[config.mk]
export PLATFORM = ihp-sg13g2
export DESIGN_NAME = multiplier_pl_tree
export DESIGN_NICKNAME = d
export VERILOG_FILES = /design/src/rtl/mult_pkg.sv /design/src/rtl/mult_pp_gen.sv /design/src/rtl/multiplier_pl_tree.sv
export SDC_FILE = /design/constraint.sdc
export NUM_CORES = 1
export LEC_CHECK = 0
export ABC_AREA = 1
export BUFFER_PORTS_ARGS = -buffer_cell sg13g2_buf_1
export CORE_ASPECT_RATIO = 0.6
export CORE_MARGIN = 25
export CORE_UTILIZATION = 53
export DETAILED_ROUTE_END_ITERATION = 10
export MAX_ROUTING_LAYER = Metal4
export PLACE_DENSITY = 0.75
export REMOVE_ABC_BUFFERS = 1
export SYNTH_ARGS = -nofsm -noshare
export SYNTH_HDL_FRONTEND = slang
export SYNTH_SLANG_ARGS = --single-unit
[constraint.sdc]
create_clock -name clk -period 1.4 [get_ports clk]
set_clock_uncertainty 0.1 [all_clocks]
set_input_delay 0.14 -clock clk [delete_from_list [all_inputs] [get_ports clk]]
set_output_delay 0.14 -clock clk [all_outputs]
set_load 0.01 [all_outputs]
[src/rtl/mult_pkg.sv]
// Shared helpers and stage sideband type for the pipelined tree multiplier.
package mult_pkg;

   // Ceiling log2, used for tree depth.
   function automatic int clog2(input int v);
      int r;
      r = 0;
      for (int i = 0; i < 31; i++) begin
         if ((64'd1 << i) < 64'(v)) r = i + 1;
      end
      return r;
   endfunction

   // Floor log2, used to find the tree level of a heap node index.
   function automatic int flog2(input int v);
      int r;
      r = 0;
      for (int i = 0; i < 31; i++) begin
         if ((64'd1 << i) <= 64'(v)) r = i;
      end
      return r;
   endfunction

   function automatic bit is_pow2(input int v);
      return (v > 0) && ((v & (v - 1)) == 0);
   endfunction

   // One partial-product stage plus one stage per tree level.
   function automatic int lat_of(input int w);
      return clog2(w) + 1;
   endfunction

   localparam int DEF_WIDTH = 4;
   localparam int DEF_LAT   = lat_of(DEF_WIDTH);

   typedef struct packed {
      logic valid;
      logic sgn;
   } sb_t;

endpackage

[src/rtl/mult_pp_gen.sv]
// Combinational partial-product generator; signed mode negates the MSB row.
module mult_pp_gen
   import mult_pkg::*;
#(
   parameter int WIDTH = DEF_WIDTH
) (
   input  logic [WIDTH-1:0]   a_i,
   input  logic [WIDTH-1:0]   b_i,
   input  logic               sgn_i,
   output logic [2*WIDTH-1:0] pp_o [WIDTH]
);

   localparam int PW = 2 * WIDTH;

   logic [PW-1:0] ext;
   logic [PW-1:0] term;

   always_comb begin
      ext  = sgn_i ? {{WIDTH{a_i[WIDTH-1]}}, a_i}
                   : {{WIDTH{1'b0}}, a_i};
      term = '0;
      for (int i = 0; i < WIDTH; i++) begin
         term = b_i[i] ? (ext << i) : '0;
         // In two's complement the top multiplier bit weighs -2^(W-1).
         if (sgn_i && (i == WIDTH - 1)) begin
            pp_o[i] = -term;
         end else begin
            pp_o[i] = term;
         end
      end
   end

endmodule

[src/rtl/multiplier_pl_tree.sv]
// Fully pipelined multiplier: registered partial products reduced by a
// registered pairwise adder tree, with a single global stall.
module multiplier_pl_tree
   import mult_pkg::*;
#(
   parameter int WIDTH = DEF_WIDTH
) (
   input  logic               clk,
   input  logic               rst,
   input  logic               in_valid,
   output logic               in_ready,
   input  logic [WIDTH-1:0]   in_a,
   input  logic [WIDTH-1:0]   in_b,
   input  logic               in_signed,
   output logic               out_valid,
   input  logic               out_ready,
   output logic [2*WIDTH-1:0] out_p,
   output logic               busy
);

   localparam int LAT = lat_of(WIDTH);
   localparam int LVL = LAT - 1;
   localparam int PW  = 2 * WIDTH;
   localparam int NN  = 2 * WIDTH;

   if (WIDTH < 4 || WIDTH > 16 || !is_pow2(WIDTH)) begin : g_bad_width
      $error("multiplier_pl_tree: WIDTH must be a power of two in 4..16");
   end

   logic [PW-1:0] pp     [WIDTH];
   // Heap layout: leaves at WIDTH..2*WIDTH-1, root at 1.
   logic [PW-1:0] node_q [1:NN-1];
   logic [PW-1:0] sum_d  [1:WIDTH-1];
   sb_t           sb_q   [0:LVL];
   sb_t           sb_d   [0:LVL];
   logic          stall;
   logic          adv;

   mult_pp_gen #(
      .WIDTH (WIDTH)
   ) u_pp_gen (
      .a_i   (in_a),
      .b_i   (in_b),
      .sgn_i (in_signed),
      .pp_o  (pp)
   );

   for (genvar k = 1; k < WIDTH; k++) begin : g_add
      assign sum_d[k] = node_q[2*k] + node_q[2*k+1];
   end

   assign out_valid = sb_q[LVL].valid;
   assign out_p     = node_q[1];
   assign stall     = out_valid & ~out_ready;
   assign in_ready  = ~stall;
   assign adv       = ~stall;

   always_comb begin
      sb_d[0].valid = in_valid;
      sb_d[0].sgn   = in_signed & in_valid;
      for (int s = 1; s <= LVL; s++) begin
         sb_d[s] = sb_q[s-1];
      end
   end

   always_comb begin
      busy = 1'b0;
      for (int s = 0; s <= LVL; s++) begin
         busy = busy | sb_q[s].valid;
      end
   end

   always_ff @(posedge clk or posedge rst) begin
      if (rst) begin
         for (int s = 0; s <= LVL; s++) begin
            sb_q[s] <= '0;
         end
         for (int k = 1; k < NN; k++) begin
            node_q[k] <= '0;
         end
      end else if (adv) begin
         sb_q <= sb_d;
         if (in_valid) begin
            for (int i = 0; i < WIDTH; i++) begin
               node_q[WIDTH+i] <= pp[i];
            end
         end
         // A node loads only when the stage feeding it holds valid data.
         for (int k = 1; k < WIDTH; k++) begin
            if (sb_q[LVL-flog2(k)-1].valid) begin
               node_q[k] <= sum_d[k];
            end
         end
      end
   end

endmodule
Word-level counts from Yosys, hierarchy flattened:

Index checks and enable logic that the tools add are counted.

* register bits: 59
* logic and storage cells: 28

* $add $sub $neg: 4
* mux-type cells: 6
* bitwise logic cells: 5
* reduce and logical (&&, ||, !) cells: 3

Operator list (count)
* $mux 8: 6
* $add 8x8->8: 3
* $neg 8->8: 1
* $reduce_and 2->1: 3
* $not 1->1: 2
* $or 1x1->1: 2
* $and 1x1->1: 1

Depth between registers and ports, before layout:

Gate-level depths: netlist of the first run.

* depth after elaboration: 4
* depth in mapped cells: 11
* mapped depth without buffers: 11

By module:

Synthesis of the first run repeated with hierarchy kept, for this count alone.

* cell total of the unflattened synthesis: 342
* area, all modules: 5753.5 µm²

By module, submodules not included
* multiplier_pl_tree: times used 1, cells an instance 280, area an instance 5314.4 µm², seq. area each 2890.3 µm²
* mult_pp_gen: times used 1, cells an instance 62, area an instance 439.1 µm², seq. area each 0.0 µm²

Least setup slack after synthesis of the first run:

No wires, ideal clock.

* kind: register -> register
* start point: register node_q[42] (netlist bit)
* end point: register node_q, in the netlist out_p[7]
* library setup time: 120 ps
* arrival: 788 ps
* data required time: 1180 ps
* setup slack: 392 ps
* cell stages (with the launch flop): 12
* buffers on the path: 0
* period minus slack after synthesis: 1008 ps
* path through: dfrbpq_1 > nand2_2 > o21ai_1 > nand2_1 > nand2_2 > nand2_2 > nand2_2 > nand2_2 > nand2_2 > nand2_1 > nand3_1 > nand2_1

* word-level cells in the longest chain between the ends: 1

RTL lines
* start, declared: line multiplier_pl_tree.sv:32 `logic [PW-1:0] node_q [1:NN-1];`
* start signal, assigned by index: line multiplier_pl_tree.sv:85 `node_q[WIDTH+i] <= pp[i];`
* start signal, assigned by index: line multiplier_pl_tree.sv:91 `node_q[k] <= sum_d[k];`
* $add 8x8->8: line multiplier_pl_tree.sv:49 `assign sum_d[k] = node_q[2*k] + node_q[2*k+1];`

No other way between the ends.
A chain may end at the register's enable or synchronous reset.

Worst setup path in the final report of the first run:

* start point: register sb_q, in the netlist out_valid
* end point: register node_q[12] (netlist bit)

* word-level cells in the longest chain between the ends: 3

RTL lines
* start, declared: line multiplier_pl_tree.sv:34 `sb_t sb_q [0:LVL];`
* start signal, assigned by index: line multiplier_pl_tree.sv:76 `sb_q[s] <= '0;`
* start signal, assigned: line multiplier_pl_tree.sv:82 `sb_q <= sb_d;`
* $and 1x1->1: line multiplier_pl_tree.sv:54 `assign stall = out_valid & ~out_ready;`
* $not 1->1 (no line)
* $reduce_and 2->1 (no line)

No other way between the ends.

==> results of run 1 <==
cell usage in the layout, fill, tap and decap left out:
cell type / count
sg13g2_dfrbpq_1: 44
sg13g2_buf_1: 42
sg13g2_inv_1: 35
sg13g2_nand2_1: 32
sg13g2_o21ai_1: 28
sg13g2_nand3_1: 23
sg13g2_a21oi_1: 21
sg13g2_nor2_1: 19
sg13g2_nand2_2: 13
sg13g2_xnor2_1: 13
sg13g2_xor2_1: 9
sg13g2_buf_4: 9
sg13g2_nor2_2: 3
sg13g2_a22oi_1: 2
sg13g2_inv_2: 2
sg13g2_mux2_1: 1
sg13g2_nand2b_1: 1
sg13g2_buf_2: 1
layout make-up:
type / count / area [um2] / area share, %
clock buffer: 9 / 130.6 / 2.989
clock inverter: 4 / 21.77 / 0.4981
inverter: 33 / 183.3 / 4.193
multi-input combinational: 165 / 1566 / 35.82
sequential: 44 / 2156 / 49.32
timing repair buffer: 43 / 313.9 / 7.181
metrics by stage:
| step | power [W] | setup WS, ns |
|---|---|---|
| 4_1_cts | 0.004059 | 0.2523 |
| 6_report | 0.004018 | 0.2375 |
| 5_1_grt | 0.004284 | 0.1063 |
| 2_1_floorplan | 0.003224 | 0.1713 |
| 3_3_place_gp | 0.003500 | 0.3171 |
| 3_5_place_dp | 0.003528 | 0.2712 |
cell usage after synthesis:
library cell / number / share of area, %
sg13g2_dfrbpq_1: 44 / 54
sg13g2_nand2_1: 32 / 5.8
sg13g2_inv_1: 31 / 4.2
sg13g2_o21ai_1: 28 / 6.3
sg13g2_nand3_1: 23 / 5.2
sg13g2_a21oi_1: 21 / 4.7
sg13g2_nor2_1: 19 / 3.4
sg13g2_nand2_2: 13 / 3.5
sg13g2_xnor2_1: 13 / 4.7
sg13g2_buf_1: 11 / 2.0
sg13g2_xor2_1: 9 / 3.3
sg13g2_buf_2: 3 / 0.68
sg13g2_nor2_2: 3 / 0.81
sg13g2_a22oi_1: 2 / 0.54
sg13g2_inv_2: 2 / 0.36
sg13g2_mux2_1: 1 / 0.45
sg13g2_nand2b_1: 1 / 0.23
how the worst min path moves through the flow:
stage	from	end	slack, ns	cells after the start
floorplan	in_a[0]	node_q[10]$_DFFE_PP0P_	0.14	2
global placement	node_q[41]$_DFFE_PP0P_	out_p[1]$_DFFE_PP0P_	0.19	2
detailed placement	node_q[14]$_DFFE_PP0P_	node_q[14]$_DFFE_PP0P_	0.19	2
CTS	in_a[0]	node_q[24]$_DFFE_PP0P_	0.01	3
global route	in_a[0]	node_q[24]$_DFFE_PP0P_	0.008	3
finish	in_a[0]	node_q[10]$_DFFE_PP0P_	0.02	3
power breakdown:
group / switching, W / internal [W]
logic: 0.000597 / 0.000455
registers: 0.000173 / 0.00227
clock network: 0.000278 / 0.000245
total: 0.00105 / 0.00297
worst reg2reg max path, delay by kind of cell (launching register included):
| kind | cells | stage delay (ns) |
|---|---|---|
| AO/OA/AOI/OAI | 1 | 0.07 |
| buffers and inverters | 4 | 0.40 |
| flip-flops | 1 | 0.18 |
| AND/OR/NAND/NOR | 3 | 0.29 |
per-layer routing:
layer	routed length (um)	part of all wire (%)	track usage, %
Metal4	23	0.36	0
Metal3	3346	53	9.450
Metal2	2952	47	10.16
Metal5	0	0	-
cell families (layout without fill, tap and decap cells):
family          after synthesis  after routing  share of synthesized area, %
compound gates               51             51                         11.62
flops                        44             44                         53.73
simple gates                 91             91                         19.00
buf+inv                      47             89                         7.237
mux                           1              1                        0.4523
xor+xnor                     22             22                         7.960
flip-flops by register name, summed over array words and instances, names as in the netlist:
register   flops
node_q        33
out_p          8
sb_d           2
out_valid      1
==> results by stage, run 1 <==
Run status:
- The run finished with clean final reports.

Clock tree:
- After clock tree synthesis, the clock-pin slew on the worst setup and hold paths is 0.05 ns.
- For the worst-skew pair, the clock arrives at the later sink with an insertion delay of 0.23 ns.
- For this design, the CTS-stage hold fixing added 0 buffers.
- The total CTS buffers is 9.
- Once the clock tree was built, the setup fixing pass inserted 0 buffers.
- After clock tree synthesis, the repair step resized 0 gates.
- TritonCTS built the clock tree.
- The number of sinks handled by clock tree synthesis is 44.
- The number of buffers on the longest clock path is 2.
- The clock tree root driver cell is sg13g2_buf_4.
- The total number of H-tree levels is 3.

Synthesis:
- The sequential share of the synthesized area is 53.73%.
- Counting distinct cell types in the post-synthesis netlist gives 17.
- The count of mapped cells out of synthesis is 256.
- Synthesis inferred 44 register bits.
- For this run, the number of Yosys warnings is 1.
- The per-instance average area after synthesis is 15.67 um2.
- The mapped netlist covers 4012 um2.

Setup path:
- The end of the worst register-to-register path is node_q[12]$_DFFE_PP0P_.
- STA classifies the critical path startpoint as a flop.
- Across all register-to-register paths, the minimum setup slack is 0.24 ns.
- Data on the critical path is required at its endpoint by 1.40 ns.
- The number of logic stages on the critical path including buffering is 8.
- The slowest library cell on the worst path is sg13g2_buf_1.
- The maximum single-stage delay on the critical path is 0.19 ns.
- In this design, the largest share of critical-path delay is due to buffers and inverters.
- The buffering stage count on the worst path with inverters included is 4.
- The critical path is of the reg2reg type.
- The cell repeated most along the worst path is sg13g2_inv_2.
- In this run the worst setup path terminates at node_q[12]$_DFFE_PP0P_.
- Traced cell by cell, the critical path runs through inv_1 -> nor2_2 -> inv_2 -> nand2_1 -> inv_2 -> buf_1 -> nand3_1 -> o21ai_1.
- Data arrives at the worst endpoint at 1.16 ns.
- The critical path starts at out_valid$_DFFE_PP0N_.
- The maximum fanout along the worst path is 8.
- For the worst flop-to-flop path, the logic depth is 8.
- The startpoint identified for the worst register-to-register timing path is out_valid$_DFFE_PP0N_.
- The endpoint type of the worst setup path is a flop.

Global route:
- The first-pass GRT wire length is 10470 um.
- The via count of the first global-routing pass is 1846.
- Global routing finished with a remaining overflow of 0.
- The initial antenna violation count came to 0.
- Entering global routing, the biggest net connects 9 pins.
- For this run, the total global-route usage over all layers was measured as 6.791%.

Floorplanning:
- From bottom edge to top edge, the die measures 117.4 um.
- 24 I/O pins were placed.
- The area of the die is 19050 um2.
- The floorplan die width is 162.3 um.
- The effective utilization at floorplan is 55.82%.
- The tap cell count is 0.
- After floorplanning, the core was divided into 17 placement rows.
- The total area inside the core boundary comes to 7187 um2.

Routing:
- The average wire per cell in the routed design is 21.21 um.
- The post-route antenna net violation count is 0.
- The routed layout has 1685 vias.
- The count of unresolved DRC violations after routing is 0.
- The overall routed net length is 6322 um.
- The number of vias per cell after detailed routing is 5.654.
- The DRC violation total after the first TritonRoute iteration is 96.
- The first detailed-routing pass took 4 iterations.

Placement:
- The number of placed instances, taps included, is 285.
- The total placed instance area is 4218 um2.
- The number of buffers inserted by port buffering is 23.
- The wire-length estimate of the detail-placed layout is 4962 um.
- The final estimated routing congestion in global placement is 0.6101.

Pwr:
- In this run the static leakage power is 192.7 nW.
- The power density over the cells is 919.2 nW/um2.
- The worst-case IR drop observed on VDD is 0.008850 V.

STA:
- The number of slew-limit violations in the final report came to 0.
- Setup repair after global routing left no endpoint under its margin.
- The post-layout minimum cycle time is 1.162 ns.
- The number of hold-slack violations in the final timing report came to 0.
- The max-fanout violation count was 0.
- The setup-violating endpoint count in the final report is 0.
- Hold timing on the final database bottoms out at a slack of 0.02390 ns.
- The post-route setup TNS is 0 ns.
- Of the available clock period, the critical path in the final layout requires 83.03%.
- The transition at the pin with the smallest max-transition slack is 0.2321 ns.
- In this run the tightest slew margin relative to its limit is 90.75%.
- Timing would allow up to 860.2 MHz.

Finish:
- Of the cells placed in the final design, the portion with a size suffix greater than 1 is 9.396%.
- The filler-free cell count of the finished design is 298.
- For this run, the share of the core covered by cells in the final layout is 60.82%.
- The layout has 404 filler cells.
- The number of diodes added for antenna fixing is 0.
- The post-layout instance area is 4371 um2.
- After the last flow step, the layout net total stands at 309.
- Compared with the post-synthesis result, the final layout area differs by 8.955%.

Run:
- Across the run, the number of max-cap violations was 0.

Hold path:
- In this run the worst hold path is classified as in2reg.
Note: power is estimated with default switching activity, not from simulation.
==> run 2: changes to the inputs <==
--- a/config.mk
+++ b/config.mk
@@ -5,14 +5,14 @@
 export SDC_FILE = /design/constraint.sdc
 export NUM_CORES = 1
 export LEC_CHECK = 0
-export ABC_AREA = 1
+export ABC_AREA = 0
 export BUFFER_PORTS_ARGS = -buffer_cell sg13g2_buf_1
 export CORE_ASPECT_RATIO = 0.6
 export CORE_MARGIN = 25
-export CORE_UTILIZATION = 53
+export CORE_UTILIZATION = 52
 export DETAILED_ROUTE_END_ITERATION = 10
 export MAX_ROUTING_LAYER = Metal4
-export PLACE_DENSITY = 0.75
+export PLACE_DENSITY = 0.77
 export REMOVE_ABC_BUFFERS = 1
 export SYNTH_ARGS = -nofsm -noshare
 export SYNTH_HDL_FRONTEND = slang
==> constraint.sdc (replaced) <==
create_clock -name clk -period 1 [get_ports clk]
set_clock_uncertainty 0.1 [all_clocks]
set_input_delay 0.1 -clock clk [delete_from_list [all_inputs] [get_ports clk]]
set_output_delay 0.1 -clock clk [all_outputs]
set_load 0.01 [all_outputs]
==> run 2 against run 1 <==
  * Critical path type unchanged
  * Critical endpoint is now node_q[46]$_DFFE_PP0P_
  * Critical path depth fell by 2
  * Clock power rose by 40%
  * The flow now finishes with violations (negative setup slack)
  * Combinational power rose by 65%
==> results by stage, run 2 <==
Setup path:
- The slack of the worst reg-to-reg path is -0.17 ns (-0.41 ns).
- The worst setup path startpoint is node_q[18]$_DFFE_PP0P_.
- The maximum fanout along the worst path is 4 (-4).
- The cell that appears most often on the critical path is sg13g2_a21o_1.
- STA classifies the critical path startpoint as a flop.
- The required time of the worst setup path is 1.02 ns (-0.38 ns).
- The end point of the critical path is node_q[46]$_DFFE_PP0P_.
- For this design, the slowest cell found on the critical path is sg13g2_dfrbpq_2.
- The maximum single-stage delay on the critical path is 0.20 ns (about the same).
- The endpoint identified for the worst register-to-register timing path is node_q[46]$_DFFE_PP0P_.
- The worst setup path is captured at a flop.
- The critical path goes through a22oi_1 -> o21ai_1 -> a21o_1 -> buf_1 -> a221oi_1 -> a21o_1.
- The launch instance of the worst register-to-register path is node_q[18]$_DFFE_PP0P_.
- The setup path with the least slack is of type reg2reg.
- The worst reg-to-reg path cell count is 6 (-2).
- The worst endpoint data arrival time was 1.19 ns (+0.03 ns).

Synthesis:
- The multiplexer area fraction after synthesis came to 3.126% (+2.7 points).
- The share of the synthesized area in the top cell type is 53.06% (-0.67 points).
- The mapped cell area is 4062 um2 (+1.3%).
- The per-instance average area after synthesis is 16.58 um2 (+5.8%).
- The count of mapped cells out of synthesis is 245 (-4.3%).
- The cell taking the most area after synthesis is sg13g2_dfrbpq_1.
- Among all flip-flop cells after synthesis, the most frequent one is sg13g2_dfrbpq_1.
- The compound-gate portion of the synthesized area was 12.46% (+0.84 points).
- The xor/xnor cell area share of the yosys netlist was 9.290% (+1.3 points).
- The count of different cell masters after synthesis is 25 (+8).
- The count of synthesis-stage warnings from yosys is 1 (unchanged).
- Yosys attributes the largest share of cell area to sg13g2_dfrbpq_1 (53%), sg13g2_nand2_1 (10%), sg13g2_o21ai_1 (9.4%).
- The basic-gate share of the synthesized area counting and, or, nand and nor cells is 17.64% (-1.4 points).
- The flop and latch count out of synthesis is 44 (unchanged).
- After synthesis, the most frequently instantiated cells are sg13g2_nand2_1 (57), sg13g2_dfrbpq_1 (44), sg13g2_o21ai_1 (42).
- The sequential share of the synthesized area is 53.06% (-0.67 points).
- The main combinational cell family by area after synthesis is simple AND/OR/NAND/NOR gates.
- The leading cell type by number of instances after synthesis is sg13g2_nand2_1.

Floorplanning:
- The effective utilization at floorplan is 55.81% (about the same).
- The tap cell count is 0 (unchanged).
- The count of standard-cell rows is 17 (unchanged).
- The area of the die was 19440 um2 (+2.0%).
- The top-level I/O count is 24 (unchanged).
- The chip height was 118.5 um (+0.92%).
- The placeable core region is 7279 um2 (+1.3%).
- The floorplan die width is 164.1 um (+1.1%).

STA:
- The minimum setup slack in the final design was -0.1710 ns (-0.4086 ns).
- The portion of the clock cycle consumed by the worst path in the final layout is 117.1% (+34 points).
- The max-fanout violation count is 0 (unchanged).
- The worst-case headroom to the max-slew limit is 91.12% (+0.38 points).
- The setup-violating endpoint count in the final report came to 14 (+14).
- Setup repair after global routing could not meet its margin everywhere.
- The achievable frequency is 854.0 MHz (-0.73%).
- The transition at the pin with the smallest max-transition slack came to 0.2226 ns (-0.009473 ns).
- The post-layout minimum cycle time came to 1.171 ns (+0.008564 ns).
- The number of hold-slack violations in the final timing report was 0 (unchanged).
- The number of slew-limit violations in the final report came to 0 (unchanged).

Routing:
- The number of vias per cell after detailed routing was 5.710 (+0.98%).
- The wire length on Metal4 is 165 um (+620%).
- The total Metal3 wirelength after detailed routing is 3446 um (+3.0%).
- The DRC violation total after the first TritonRoute iteration is 96 (unchanged).
- The via total after detailed routing was 1987 (+18%).
- The Metal2 layer wirelength in the final routing came to 4063 um (+38%).
- The average wire per cell in the routed design came to 22.06 um (+4.0%).
- The post-route antenna net violation count is 0 (unchanged).
- The overall routed net length was 7676 um (+21%).
- The count of TritonRoute iterations in the first routing pass came to 4 (unchanged).
- The count of unresolved DRC violations after routing was 0 (unchanged).

Run status:
- The run finished, with violations left.
- The checks that failed: negative setup slack.

Clock tree:
- The clock latency of the later-clocked register in the worst-skew pair is 0.23 ns (about the same).
- The total CTS buffers is 9 (unchanged).
- CTS placed an instance of sg13g2_buf_4 at the clock tree root.
- The clock-pin slew of the registers on the worst-case setup and hold paths is 0.05 ns (about the same).
- The number of sinks handled by clock tree synthesis is 44 (unchanged).
- The total number of H-tree levels came to 3 (unchanged).
- The number of buffers on the longest clock path came to 2 (unchanged).
- TritonCTS built the clock tree.

Finish:
- Leaving out fill and tap cells, the most frequent cell in the layout is sg13g2_buf_1.
- Leaving out fill and tap cells, the most frequent cells in the layout are sg13g2_buf_1 (77), sg13g2_nand2_1 (44), sg13g2_o21ai_1 (42).
- The top register by number of flip-flops is node_q.
- The flip-flop count of the largest register, all copies and words added is 33 (unchanged).
- The number of diodes added for antenna fixing is 0 (unchanged).
- The filler-free cell count of the finished design came to 348 (+17%).
- The number of nets in the finished design was 359 (+16%).
- The post-synthesis to final-layout area growth is 31.26%.
- The share of final-layout standard cells stronger than drive strength 1 is 16.95% (+7.6 points).

Placement:
- The post-placement setup slack was -0.1199 ns (-0.3911 ns).
- The number of buffers inserted by port buffering is 23 (unchanged).
- The HPWL after detailed placement was 5586 um (+13%).
- The final estimated routing congestion in global placement is 0.6509 (+6.7%).
- The number of cells in the design after placement was 319 (+12%).

Hold path:
- In this run the most critical hold path is launched from in_b[2].
- The tightest min-delay check is of the in2reg type.

Pwr:
- The internal power summed over all cells was 0.004380 W (+47%).
- The maximum VDD drop came to 0.02500 V (+180%).
- The share of power burned in combinational logic is 29.6% (+3.4 points).
- The total net switching power came to 0.001463 W (+40%).
- The power density over the cells is 1096 nW/um2 (+19%).
- The share of power burned in the clock network came to 12.5% (-0.5 points).
- The fraction of power spent switching nets is 25.04% (-1.0 points).
- The total power after layout is 0.005843 W (+45%).
- The power share of the sequential group is 57.9% (-2.9 points).
- The leakage power summed over all cells was 160.6 nW (-17%).

Global route:
- The via count of the first global-routing pass came to 1960 (+6.2%).
- The combined global-route utilization of all metal layers is 7.388% (+0.60 points).
- The first-pass GRT wire length is 11610 um (+11%).
- The leftover overflow at the end of global routing was 0 (unchanged).
- The pin count of the biggest net entering global routing is 9 (unchanged).
- The initial antenna violation count is 0 (unchanged).

Run:
- The max capacitance violation total is 0 (unchanged).
## run 2: cell count changes after synthesis, moves of 3 or more
cell,previous run,this run
sg13g2_mux2_1,1,7
sg13g2_nor2_2,3,0
sg13g2_nand2_2,13,0
sg13g2_inv_1,31,9
sg13g2_nand2_1,32,57
sg13g2_o21ai_1,28,42
sg13g2_xnor2_1,13,20
sg13g2_a21oi_1,21,3
sg13g2_nor2_1,19,8
sg13g2_nor3_1,0,3
sg13g2_xor2_1,9,6
sg13g2_a21o_1,0,4
sg13g2_nand3_1,23,6
## run 2: routing by layer
metal / global-route usage (%) / up-vias / share of wire (%)
Metal1: - / 1060 / -
Metal2: 12.61 / 893 / 53
Metal3: 9.086 / 34 / 45
Metal4: 0 / 0 / 2.1
Metal5: - / - / 0
## run 2: worst max-delay path: cells and delay by family, from the launching register on
kind	cells	cell delay [ns]
flops	1	0.20
buf+inv	1	0.10
compound gates	5	0.67
## run 2: cell families (layout without fill, tap and decap cells)
logic type | after synthesis | in the layout
flops | 44 | 44
mux | 7 | 7
compound gates | 53 | 53
xor+xnor | 26 | 26
simple gates | 89 | 89
buf+inv | 26 | 129
## run 2: timing repair
action,4_1_cts,5_1_grt
gates cloned,0,0
setup buffers,12,8
gates resized for setup,11,43
hold endpoints to repair,8,0
hold buffers,5,0
pin swaps,13,10
endpoints found under the setup margin,10,33
## run 2: power groups by stage
stage               logic [W]  clock network (W)  registers [W]
global route          0.00193           0.000829        0.00343
floorplan            0.000810                  0        0.00339
detailed placement    0.00143                  0        0.00340
CTS                   0.00150           0.000749        0.00338
finish                0.00173           0.000731        0.00338
global placement      0.00138                  0        0.00337
## run 2: cell type report
| class | instances | area, um2 |
|---|---|---|
| Clock buffer | 9 | 130.6 |
| Fill cell | 323 | 1947 |
| Inverter | 9 | 48.99 |
| Timing Repair Buffer | 107 | 1163 |
| Clock inverter | 4 | 21.77 |
| Sequential cell | 44 | 2168 |
| Multi-Input combinational cell | 175 | 1800 |
## run 2: through the flow
stage	area, um2	util (%)	TNS (ns)	hold WS (ns)
finish	5333	73.26	-0.9884	0.01542
CTS	5019	68.94	-0.5721	0.002419
floorplan	3932	-	-17.24	0.1051
global route	5333	73.26	-2.548	0.002397
detailed placement	4676	64.23	-0.5991	0.1747
global placement	4676	64.23	-0.2410	0.1689
## run 2: worst min-delay path by stage
| stage | to | slack [ns] | cells after the start |
|---|---|---|---|
| 3_3_place_gp | out_p[4]$_DFFE_PP0P_ | 0.17 | 2 |
| 5_1_grt | node_q[13]$_DFFE_PP0P_ | 0.002 | 3 |
| 3_5_place_dp | out_p[4]$_DFFE_PP0P_ | 0.17 | 2 |
| 2_1_floorplan | node_q[10]$_DFFE_PP0P_ | 0.11 | 2 |
| 4_1_cts | node_q[13]$_DFFE_PP0P_ | 0.002 | 3 |
| 6_report | node_q[10]$_DFFE_PP0P_ | 0.02 | 3 |
==> run 3: changes to the inputs <==
--- a/config.mk
+++ b/config.mk
@@ -12,7 +12,7 @@
 export CORE_UTILIZATION = 52
 export DETAILED_ROUTE_END_ITERATION = 10
 export MAX_ROUTING_LAYER = Metal4
-export PLACE_DENSITY = 0.77
+export PLACE_DENSITY = 0.74
 export REMOVE_ABC_BUFFERS = 1
 export SYNTH_ARGS = -nofsm -noshare
 export SYNTH_HDL_FRONTEND = slang
==> run 3 against run 2 <==
  * Wire length is 4.0% lower
  * Critical path depth stayed put
  * Count of clock-buffer cells in the layout stayed put
  * Highest routed layer unchanged
  * Via count is 3.3% lower
  * Design area is 2.6% lower
  * The run still ends with negative setup slack unresolved
  * Power is 0.69% lower
  * First-iteration DRC count is 35% higher
  * Register-to-register slack better by 0.03 ns
  * Sequential power hardly changed
  * Setup slack better by 0.031 ns
  * Flip-flop and latch count stayed put
  * Die area stayed put
==> results by stage, run 3 (same netlist as run 2, synthesis figures left out) <==
Clock tree:
- The TritonCTS clock tree is built.
- The total number of H-tree levels is 3 (unchanged).
- The number of sinks handled by clock tree synthesis is 44 (unchanged).
- The clock latency of the later-clocked register in the worst-skew pair came to 0.22 ns (about the same).
- The total CTS buffers was 9 (unchanged).
- The clock tree root driver cell is sg13g2_buf_4.
- The clock-pin slew of the registers on the worst-case setup and hold paths came to 0.05 ns (about the same).
- The number of buffers on the longest clock path is 2 (unchanged).

Floorplanning:
- The tap cell count is 0 (unchanged).
- The effective utilization at floorplan is 55.81% (unchanged).
- The floorplan die width came to 164.1 um (unchanged).
- The count of standard-cell rows was 17 (unchanged).
- The top-level I/O count is 24 (unchanged).
- The area of the die is 19440 um2 (unchanged).
- The chip height is 118.5 um (unchanged).
- The placeable core region came to 7279 um2 (unchanged).

STA:
- The achievable frequency came to 877.2 MHz (+2.7%).
- The worst-case headroom to the max-slew limit is 93.80% (+2.7 points).
- The smallest hold slack is 0.01432 ns (-0.001105 ns).
- The max-fanout violation count is 0 (unchanged).
- Setup repair after global routing could not meet its margin everywhere.
- The minimum setup slack in the final design was -0.1399 ns (+0.03108 ns).
- The transition at the pin with the smallest max-transition slack is 0.1555 ns (-0.06708 ns).
- The portion of the clock cycle consumed by the worst path in the final layout is 114.0% (-3.1 points).
- The number of slew-limit violations in the final report is 0 (unchanged).
- The setup-violating endpoint count in the final report was 8 (-6).
- The post-route setup TNS is -0.6180 ns (+0.3704 ns).
- The post-layout minimum cycle time is 1.140 ns (-0.03108 ns).
- The number of hold-slack violations in the final timing report is 0 (unchanged).

Pwr:
- The internal power summed over all cells is 0.004356 W (-0.53%).
- The fraction of power spent switching nets came to 24.92% (-0.12 points).
- The power share of the sequential group is 58.2% (+0.3 points).
- The leakage power summed over all cells is 163.5 nW (+1.8%).
- The share of power burned in the clock network is 12.5% (about the same).
- The maximum VDD drop is 0.02305 V (-7.8%).
- The total net switching power is 0.001446 W (-1.2%).
- The power density over the cells is 1117 nW/um2 (+2.0%).
- The share of power burned in combinational logic is 29.3% (-0.3 points).

Setup path:
- The critical path launch point type is a flop.
- The worst endpoint data arrival time is 1.14 ns (-0.05 ns).
- The maximum fanout along the worst path is 3 (-1).
- The critical setup path kind is reg2reg.
- The endpoint type of the worst setup path is a flop.
- The required time of the worst setup path is 1.00 ns (-0.02 ns).
- The cell repeated most along the worst path is sg13g2_o21ai_1.
- The slowest stage of the critical path belongs to the cell sg13g2_dfrbpq_1.
- Walking the worst path, the cells encountered are a22oi_1 -> o21ai_1 -> a21o_1 -> mux2_1 -> xnor2_1 -> o21ai_1.
- The maximum single-stage delay on the critical path came to 0.19 ns (about the same).

Finish:
- The number of nets in the finished design came to 355 (-1.1%).
- The post-layout instance area is 5193 um2 (-2.6%).
- The library cell used most frequently in the layout, excluding fill and tap cells, is sg13g2_buf_1.
- The filler-free cell count of the finished design is 344 (-1.1%).
- The area growth from synthesis to layout is 27.82%.
- The flip-flop count of the largest register, all copies and words added is 33 (unchanged).
- The number of diodes added for antenna fixing is 0 (unchanged).
- The filler cell count in the final layout came to 341 (+5.6%).
- The post-layout utilization of the core is 71.34% (-1.9 points).
- The share of final-layout standard cells stronger than drive strength 1 came to 14.53% (-2.4 points).
- node_q holds more flip-flops than any other register.
- Leaving out fill and tap cells, the most frequent cells in the layout are sg13g2_buf_1 (75), sg13g2_nand2_1 (53), sg13g2_o21ai_1 (42).

Global route:
- The pin count of the biggest net entering global routing is 9 (unchanged).
- The first-pass GRT wire length was 11330 um (-2.4%).
- The initial antenna violation count is 0 (unchanged).
- The leftover overflow at the end of global routing is 0 (unchanged).
- The combined global-route utilization of all metal layers is 7.132% (-0.26 points).
- The via count of the first global-routing pass is 1935 (-1.3%).

Routing:
- The average wire per cell in the routed design came to 21.41 um (-2.9%).
- The number of vias per cell after detailed routing is 5.587 (-2.1%).
- The DRC violation total after the first TritonRoute iteration is 130 (+35%).
- The post-route antenna net violation count is 0 (unchanged).
- The via total after detailed routing is 1922 (-3.3%).
- The wire length on Metal4 came to 136 um (-18%).
- The overall routed net length is 7366 um (-4.0%).
- The Metal2 layer wirelength in the final routing is 3822 um (-5.9%).
- The count of TritonRoute iterations in the first routing pass is 4 (unchanged).
- The count of unresolved DRC violations after routing was 0 (unchanged).
- The total Metal3 wirelength after detailed routing came to 3406 um (-1.2%).

Run status:
- The run finished, with violations left.
- The final reports fail on negative setup slack.

Run:
- The max capacitance violation total is 0 (unchanged).

Placement:
- The final estimated routing congestion in global placement is 0.6330 (-2.8%).
- The total placed instance area is 4667 um2 (-0.19%).
- The number of buffers inserted by port buffering came to 23 (unchanged).
- The HPWL after detailed placement was 5535 um (-0.91%).
- The number of cells in the design after placement is 316 (-0.94%).

Hold path:
- The path type of the worst min-delay path is in2reg.
==> run 3: layout make-up <==
type                       instances  area, um2  share of cell area [%]
inverter                           9      48.99                  0.9434
timing repair buffer             103       1061                   20.44
clock buffer                       9      130.6                   2.516
clock inverter                     4      21.77                  0.4193
multi-input combinational        175       1762                   33.93
sequential                        44       2168                   41.75
==> run 3: timing repair <==
item,4_1_cts,5_1_grt
setup endpoints to repair,19,31
pin swaps,15,16
hold buffers,3,0
setup buffers,9,7
resized for setup,19,21
endpoints found under the hold margin,5,0
==> run 3: power groups by stage <==
stage / logic (W) / registers, W / clock network (W)
after global routing: 0.00189 / 0.00342 / 0.000804
after floorplan: 0.000810 / 0.00339 / 0
after detailed placement: 0.00144 / 0.00339 / 0
after global placement: 0.00139 / 0.00336 / 0
after CTS: 0.00155 / 0.00337 / 0.000739
final: 0.00170 / 0.00338 / 0.000725
==> run 3: path summary, 6_finish.rpt <==
kind                       slack, ns                    from  depth (start not counted)                endpoint
max                            -0.14  node_q[25]$_DFFE_PP0P_                          6  node_q[45]$_DFFE_PP0P_
min                             0.01                 in_b[1]                          3  node_q[19]$_DFFE_PP0P_
max reg2reg                    -0.14  node_q[25]$_DFFE_PP0P_                          6  node_q[45]$_DFFE_PP0P_
min reg2reg                     0.18    out_p[5]$_DFFE_PP0P_                          2    out_p[5]$_DFFE_PP0P_
max in group asynchronous       0.47                     rst                          4  node_q[37]$_DFFE_PP0P_
min in group asynchronous       0.05                     rst                          2  node_q[30]$_DFFE_PP0P_
==> run 3: worst max-delay path, delay by kind of cell (launching register included) <==
kind | cells | cell delay (ns)
XOR/XNOR | 1 | 0.10
flip-flops | 1 | 0.19
AO/OA/AOI/OAI | 4 | 0.46
multiplexers | 1 | 0.17
==> run 3: routing by layer <==
metal / vias up / track usage (%) / share of wire (%)
Metal2: 846 / 11.95 / 52
Metal5: - / - / 0
Metal1: 1049 / - / -
Metal3: 27 / 8.940 / 46
Metal4: 0 / 0 / 1.8
==> run 3: per-stage QoR <==
stage | worst slack, ns | power (W)
after global placement | -0.06051 | 0.004759
after detailed placement | -0.1288 | 0.004828
after CTS | -0.1417 | 0.005665
after floorplan | -0.4074 | 0.004199
after global routing | -0.2277 | 0.006116
final | -0.1399 | 0.005803
